## src/rtl/ts_pkt_pack512.sv

```systemverilog
// ts_pkt_pack512
// Byte-wide MPEG-TS packer for the clk_ts domain. Hunts for a 0x47 start of
// packet, assembles 188 bytes, prepends a 4-byte header (tag, channel, packet
// count) and writes the 192-byte record as three 512-bit RAM words. Aborted,
// sync-invalid or back-pressured packets never reach the RAM.
module ts_pkt_pack512 #(
  parameter logic [7:0] CHAN_ID = 8'h00,
  parameter logic [7:0] HDR_TAG = 8'hA5
) (
  input  logic         clk_ts,
  input  logic         rst_ts_n,
  input  logic [7:0]   ts_din,
  input  logic         ts_din_vld,
  input  logic         ts_din_sop,
  input  logic         ts_ram_afull,
  output logic         ts_ram_wr,
  output logic [511:0] ts_ram_wdata,
  output logic [15:0]  pkt_cnt,
  output logic [15:0]  drop_cnt,
  output logic         sync_err
);

  localparam logic [7:0] SYNC_BYTE = 8'h47;
  localparam logic [7:0] LAST_IDX  = 8'd187;

  typedef enum logic {RX_HUNT, RX_COLLECT} rx_state_t;
  typedef enum logic [1:0] {TX_IDLE, TX_W0, TX_W1, TX_W2} tx_state_t;

  rx_state_t rx_state;
  tx_state_t tx_state;
  logic [7:0]    idx;
  logic [1495:0] asm_sr;
  logic [1535:0] snap;
  logic [1535:0] snap_next;

  logic sop_ok;
  logic sop_bad;
  logic early_sop;
  logic store_byte;
  logic last_byte;
  logic commit_ok;
  logic commit_drop;

  // Byte classification; the assembly register holds TS bytes 0..186 when the
  // 188th byte arrives, so that byte is taken straight from ts_din at commit.
  assign sop_ok      = ts_din_vld && ts_din_sop && (ts_din == SYNC_BYTE);
  assign sop_bad     = ts_din_vld && ts_din_sop && (ts_din != SYNC_BYTE) && (rx_state == RX_HUNT);
  assign early_sop   = ts_din_vld && ts_din_sop && (rx_state == RX_COLLECT);
  assign store_byte  = sop_ok || (ts_din_vld && !ts_din_sop && (rx_state == RX_COLLECT));
  assign last_byte   = ts_din_vld && !ts_din_sop && (rx_state == RX_COLLECT) && (idx == LAST_IDX);
  assign commit_ok   = last_byte && !ts_ram_afull;
  assign commit_drop = last_byte && ts_ram_afull;
  assign snap_next   = {HDR_TAG, CHAN_ID, pkt_cnt, asm_sr, ts_din};

  // Receive FSM: hunt for a sync-valid sop, then count bytes up to the last one
  always_ff @(posedge clk_ts or negedge rst_ts_n) begin
    if (!rst_ts_n) begin
      rx_state <= RX_HUNT;
      idx      <= 8'd0;
    end else if (ts_din_vld) begin
      if (ts_din_sop) begin
        if (ts_din == SYNC_BYTE) begin
          rx_state <= RX_COLLECT;
          idx      <= 8'd1;
        end else begin
          rx_state <= RX_HUNT;
          idx      <= 8'd0;
        end
      end else if (rx_state == RX_COLLECT) begin
        if (idx == LAST_IDX) begin
          rx_state <= RX_HUNT;
          idx      <= 8'd0;
        end else begin
          idx <= idx + 8'd1;
        end
      end
    end
  end

  // Packet data path: shift in accepted bytes, freeze the record on commit
  always_ff @(posedge clk_ts) begin
    if (store_byte) asm_sr <= {asm_sr[1487:0], ts_din};
    if (commit_ok)  snap   <= snap_next;
  end

  // Status: packet counter wraps, drop counter saturates, single error pulse
  always_ff @(posedge clk_ts or negedge rst_ts_n) begin
    if (!rst_ts_n) begin
      pkt_cnt  <= 16'd0;
      drop_cnt <= 16'd0;
      sync_err <= 1'b0;
    end else begin
      sync_err <= sop_bad || early_sop;
      if (commit_ok) pkt_cnt <= pkt_cnt + 16'd1;
      if ((early_sop || commit_drop) && (drop_cnt != 16'hFFFF)) drop_cnt <= drop_cnt + 16'd1;
    end
  end

  // Transmit FSM: three consecutive write cycles starting right after commit
  always_ff @(posedge clk_ts or negedge rst_ts_n) begin
    if (!rst_ts_n) begin
      tx_state  <= TX_IDLE;
      ts_ram_wr <= 1'b0;
    end else begin
      case (tx_state)
        TX_IDLE: begin
          if (commit_ok) begin
            tx_state  <= TX_W0;
            ts_ram_wr <= 1'b1;
          end
        end
        TX_W0: tx_state <= TX_W1;
        TX_W1: tx_state <= TX_W2;
        TX_W2: begin
          tx_state  <= TX_IDLE;
          ts_ram_wr <= 1'b0;
        end
      endcase
    end
  end

  // Word select from the frozen record; zero whenever no write is in progress
  always_comb begin
    ts_ram_wdata = '0;
    case (tx_state)
      TX_W0:   ts_ram_wdata = snap[1535:1024];
      TX_W1:   ts_ram_wdata = snap[1023:512];
      TX_W2:   ts_ram_wdata = snap[511:0];
      default: ts_ram_wdata = '0;
    endcase
  end

endmodule

```

## config.mk

```make
export PLATFORM = asap7
export DESIGN_NAME = ts_pkt_pack512
export DESIGN_NICKNAME = d
export VERILOG_FILES = /design/src/rtl/ts_pkt_pack512.sv
export SDC_FILE = /design/constraint.sdc
export NUM_CORES = 2
export LEC_CHECK = 0
export ABC_AREA = 1
export BUFFER_PORTS_ARGS = -buffer_cell BUFx2_ASAP7_75t_R
export CORE_MARGIN = 1
export CORE_UTILIZATION = 45
export CORNER = TC
export CTS_CLUSTER_SIZE = 14
export DETAILED_ROUTE_END_ITERATION = 6
export GPL_TIMING_DRIVEN = 0
export PLACE_DENSITY = 0.75
export SLEW_MARGIN = 20
export SYNTH_ARGS = -nofsm -noshare
export SYNTH_HDL_FRONTEND = slang
export SYNTH_SLANG_ARGS = --single-unit
```

## constraint.sdc

```tcl
# times in ps, capacitances in fF
create_clock -name clk_ts -period 550 [get_ports clk_ts]
set_input_delay 27.5 -clock clk_ts [delete_from_list [all_inputs] [get_ports clk_ts]]
set_output_delay 27.5 -clock clk_ts [all_outputs]
set_load 10 [all_outputs]
```

After elaboration in Yosys (flattened, before gate mapping)
Cells that the tools add are included.

Add/subtract/negate cells: 3. Bitwise logic cells: 1. Muxes and demuxes: 13. Equality and inequality tests: 8. Reduce and logical (&&, ||, !) cells: 21.

Operators by type and width (number): case mux 512 bit (3 select lines) (1); adder 16 x 1 -> 16 bit, second input constant (2); two-way mux 8 bit (3); != test 16 bit, second input constant (1); logical AND 1 bit (11); adder 8 x 1 -> 8 bit, second input constant (1); == test 8 x 7 -> 1 bit, second input constant (1); == test 8 bit, second input constant (1); != test 8 x 7 -> 1 bit, second input constant (1); case mux 2 bit (4 select lines) (1); two-way mux 1 bit (6); == test 2 bit, second input constant (2); AND reduction 2 bit (2); nonzero test 2 bit (2); logical OR 1 bit (3); == test 2 x 1 -> 1 bit, second input constant (1); logical NOT 1 bit (2); logical NOT 2 bit (1); two-way mux 2 bit (1); != test 2 bit, second input constant (1); case mux 1 bit (2 select lines) (1); NOT 1 bit (1).

Bits in registers: 3061. Logic and storage cells: 55. Input port bits: 13. Output and inout bits: 546.

Logic depth before layout (Yosys ltp)
Depth after elaboration: 7. Depth in mapped cells: 10. Gate-level depth less buffers: 9.

Worst setup path after synthesis
Ideal clock, no wire load.

Path type: register to register. Start point: register drop_cnt[2]. End point: register drop_cnt[10]. Required time: 523.3 ps. Cell stages (with the launch flop): 9. Slack: 201.9 ps. Arrival time: 321.3 ps. Buffers on the path: 2. Library setup time: 26.7 ps. Clock period less this slack: 348.1 ps. Cell sequence: DFFASRHQNx1 > INVx1 > NAND2x1 > NOR3x1 > NAND2x1 > OAI21x1 > BUFx3 > BUFx3 > OAI21x1.

Longest elaborated chain between the ends: 2. Elaborated cells on any way between the ends: 3. Classes of those cells: add/sub: 1; eq/ne: 1; reduce/logical: 1.

Ends and longest elaborated chain: start, declared (line 19) `output logic [15:0] drop_cnt,`; start signal, assigned (line 95) `if ((early_sop || commit_drop) && (drop_cnt != 16'hFFFF)) drop_cnt <= drop_cnt + 16'd1;`; parallel branches: the longest is 2 deep, another holds adder 16 x 1 -> 16 bit.

Several ways; the timed one is not identified. A chain may end at the register's enable or synchronous reset.

Final worst setup path
Start point: register tx_state[0]. End point: output port ts_ram_wdata[414].

Longest elaborated chain between the ends: 2. Elaborated cells on any way between the ends: 4. Classes of those cells: eq/ne: 3; mux: 1.

Ends and longest elaborated chain: start, declared (line 30) `tx_state_t tx_state;`; start signal, assigned (line 102) `tx_state <= TX_IDLE;`; start signal, assigned (line 108) `tx_state <= TX_W0;`; start signal, assigned (line 112) `TX_W0: tx_state <= TX_W1;`; == test 2 bit or == test 2 x 1 -> 1 bit (tied branches) (line 125) `case (tx_state)`; case mux 512 bit (3 select lines) * (line 125); end, declared (line 17) `output logic [511:0] ts_ram_wdata,`.

Every way passes the cells marked *; elsewhere a longest branch is shown, timed or not.

==> metrics <==
status finished, final reports clean; crit-path max cell delay 61 ps; Pleak 2.09 uW; Reg2Reg Depth 10; RSZ-0062 raised after global routing true; post-synthesis adder-cell area fraction 0; WL final 44000 um; post-synthesis cell area 1930 um2; Crit Path Category flip-flop to primary output; Min Clock Period, post-route 526 ps; crit-path max FO 10; Seq/Total Area, Yosys 0.466; DRT Pass-1 Iters 6; M2 WL 17200 um; gr usage total 0.112; f_max 1.90 GHz; IO Port Bufs 558; Distinct cells, synth 29; Ant. Diodes 0; vias in the first global route 109000; max-cap violation count 0; period utilisation layout 0.956; Simple-Gate Fraction of Synth Area 0.233; Final Max Tran Viols 0; Compound-Gate Fraction of Synth Area 0.201; die height 67.4 um; global route overflow 0; Hold Vio Cnt, Final 0; dpl cells 16700; Gate Count Post-Synth 15300; I/O Pins 559; ANT nets after route 0; TritonCTS clock tree done; via count 124000; relative slew slack 0.512; Post-Syn Area per Cell 0.126 um2; Cell Chain, Critical Path BUFx6f > INVx1 > NOR2x1 > INVx3 > BUFx3 > BUFx4f > BUFx3 > NOR2x1 > AO221x1 > BUFx2; Pwr Density 6350 nW/um2; Core Region 4250 um2; Die Width 67.4 um; Critical Path AT 498 ps; xor/xnor share of the synthesized area 0.00233; vias per cell 7.28; Worst EP required 523 ps; Final GP Congestion 0.596; transition time of the tightest slew-check pin 156 ps; DRC 0; Area Overhead vs Synth 9.70%; Setup WS pre-CTS 36.5 ps; CTS Buffer Depth 4; VDD IR-drop max 0.00393 V; initial DRC count 3415; startpoint class of the critical path flip-flop; largest family of logic cells by synthesized area simple AND/OR/NAND/NOR gates; worst hold path type input port to flip-flop; WL per Instance 2.58 um; final setup fails 0; pin count of the biggest net entering global routing 46; final cell count without fillers 17000; layout cell share with drive strength beyond 1 0.122; worst hold path depth 9; CP Capture Type primary output; WL M4 4550 um; nets 16300; number of clock sinks 3061; Die Area 4540 um2; detailed-routed wire length on M3 21100 um; DP HPWL 33300 um; first-pass GRT wire length 64200 um; CTS clk-pin slew, worst paths 14 ps; Hold Worst Slack 29.6 ps; number of synthesized register bits 3061; num rows 241; clock root buffer BUFx16f; yosys synthesis warning count 1; H-tree levels 4; CTS buffer count 240; later-pin clock latency in the skew report 138 ps; Worst path slowest cell DFFASRHQNx1; Final Worst Setup Slack 24.0 ps; Initial Util 0.453; Worst Skew 16.4 ps
flip-flops by register name (all words and copies together) (netlist names):
name       cells
tx_state       2
sync_err       1
snap        1520
pkt_cnt       16
ts_ram_wr      1
asm_sr      1496
drop_cnt      16
rx_state       1
idx            8
final timing paths:
check / startpoint / to / slack (ps)
worst max-delay path: tx_state[0]$_DFFE_PN0P_ / ts_ram_wdata[414] / 24
worst min-delay path: ts_ram_afull / pkt_cnt[11]$_DFFE_PN0P_ / 30
worst max register to register: rx_state$_DFFE_PN0P_ / snap[774]$_DFFE_PP_ / 107
worst min register to register: asm_sr[58]$_DFFE_PP_ / asm_sr[66]$_DFFE_PP_ / 54
max in group asynchronous: rst_ts_n / drop_cnt[13]$_DFFE_PN0P_ / 437
min in group asynchronous: rst_ts_n / pkt_cnt[11]$_DFFE_PN0P_ / 48
cells by family after synthesis:
family / after synthesis
xor gates and xnor gates: 28
other: 1
and+or+nand+nor: 5121
DFF: 3061
buffers and inverters: 3552
AOI/OAI and AO/OA: 3571
power breakdown:
group          switching, uW  internal [uW]  leakage, uW  total (uW)
combinational           27.8           15.1         1.26        44.2
clock                   2440           4330        0.174        6770
sequential              1.24           6590        0.655        6590
total                   2470          10900         2.09       13400
cell usage after synthesis, drive strengths merged:
library cell  number  area share
NAND2           3040        0.14
DFFHQN          3016        0.46
INV             2546       0.058
NOR2            2049       0.093
AO21            1532       0.070
OAI21           1519       0.092
BUF             1006       0.040
AO221            496       0.038
DFFASRHQN         45      0.0089
XOR2              25      0.0021
OAI22             13     0.00098
AND3              10     0.00045
AND2               8     0.00036
AOI21              7     0.00042
NAND3              4     0.00033
AND4               3     0.00016
OR3                3     0.00014
XNOR2              3     0.00025
NOR3               2     0.00017
OA21               2     0.00011
OR4                2     0.00011
AO22               1    0.000068
AOI22              1    0.000076
TIEHI              1    0.000023
cells in the final DEF (no fill, tap or decap), drive strengths merged, types with 7 or more instances in the layout:
cell and count:
OAI21 1519, INV 2550, AND3 10, BUF 1939
AOI21 7, OAI22 13, DFFHQN 3016, NAND2 3040
DFFASRHQN 45, XOR2 25, AO21 1532, TIEHI 45
AND2 8, AO221 496, NOR2 2049
per-stage QoR:
stage	area, um2	setup TNS, ps	total power, uW	utilization
floorplan	1930	0	6800	-
global placement	1990	0	6810	0.468
detailed placement	1990	0	6810	0.468
CTS	2110	-85.0	13400	0.496
global route	2110	-131	13600	0.497
finish	2110	0	13400	0.497
layer usage:
metal,track usage,part of all wire
M2,0.279,0.39
M3,0.225,0.48
M4,0.0254,0.10
M5,0.0184,0.027
M6,0.0000938,0.00016
M7,0,0
worst max-delay path, delay by kind of cell (launching register included):
kind / cells / cell delay, ps
flip-flops: 1 / 61
AO/OA/AOI/OAI: 1 / 35
buffers and inverters: 7 / 197
AND/OR/NAND/NOR: 2 / 33
timing repair:
| item | 4_1_cts | 5_1_grt |
|---|---|---|
| gates cloned | 5 | 0 |
| hold endpoints to repair | 98 | 0 |
| hold buffers | 95 | 0 |
| pin swaps | 1 | 0 |
| endpoints found under the setup margin | 472 | 164 |
| setup buffers | 3 | 16 |
cell type report:
class                   instances  area [um2]
plain buffers                1006        80.5
clock buffers                 256         105
clock inverters                10        3.15
fillers                     20700        2140
inverters                    2546         111
multi-input cells            8720         840
flip-flops and latches       3061         897
well taps                     725        21.1
tie cells                      45        1.97
repair buffers                677        52.4
No activity file was read; power rests on OpenSTA's default activity.
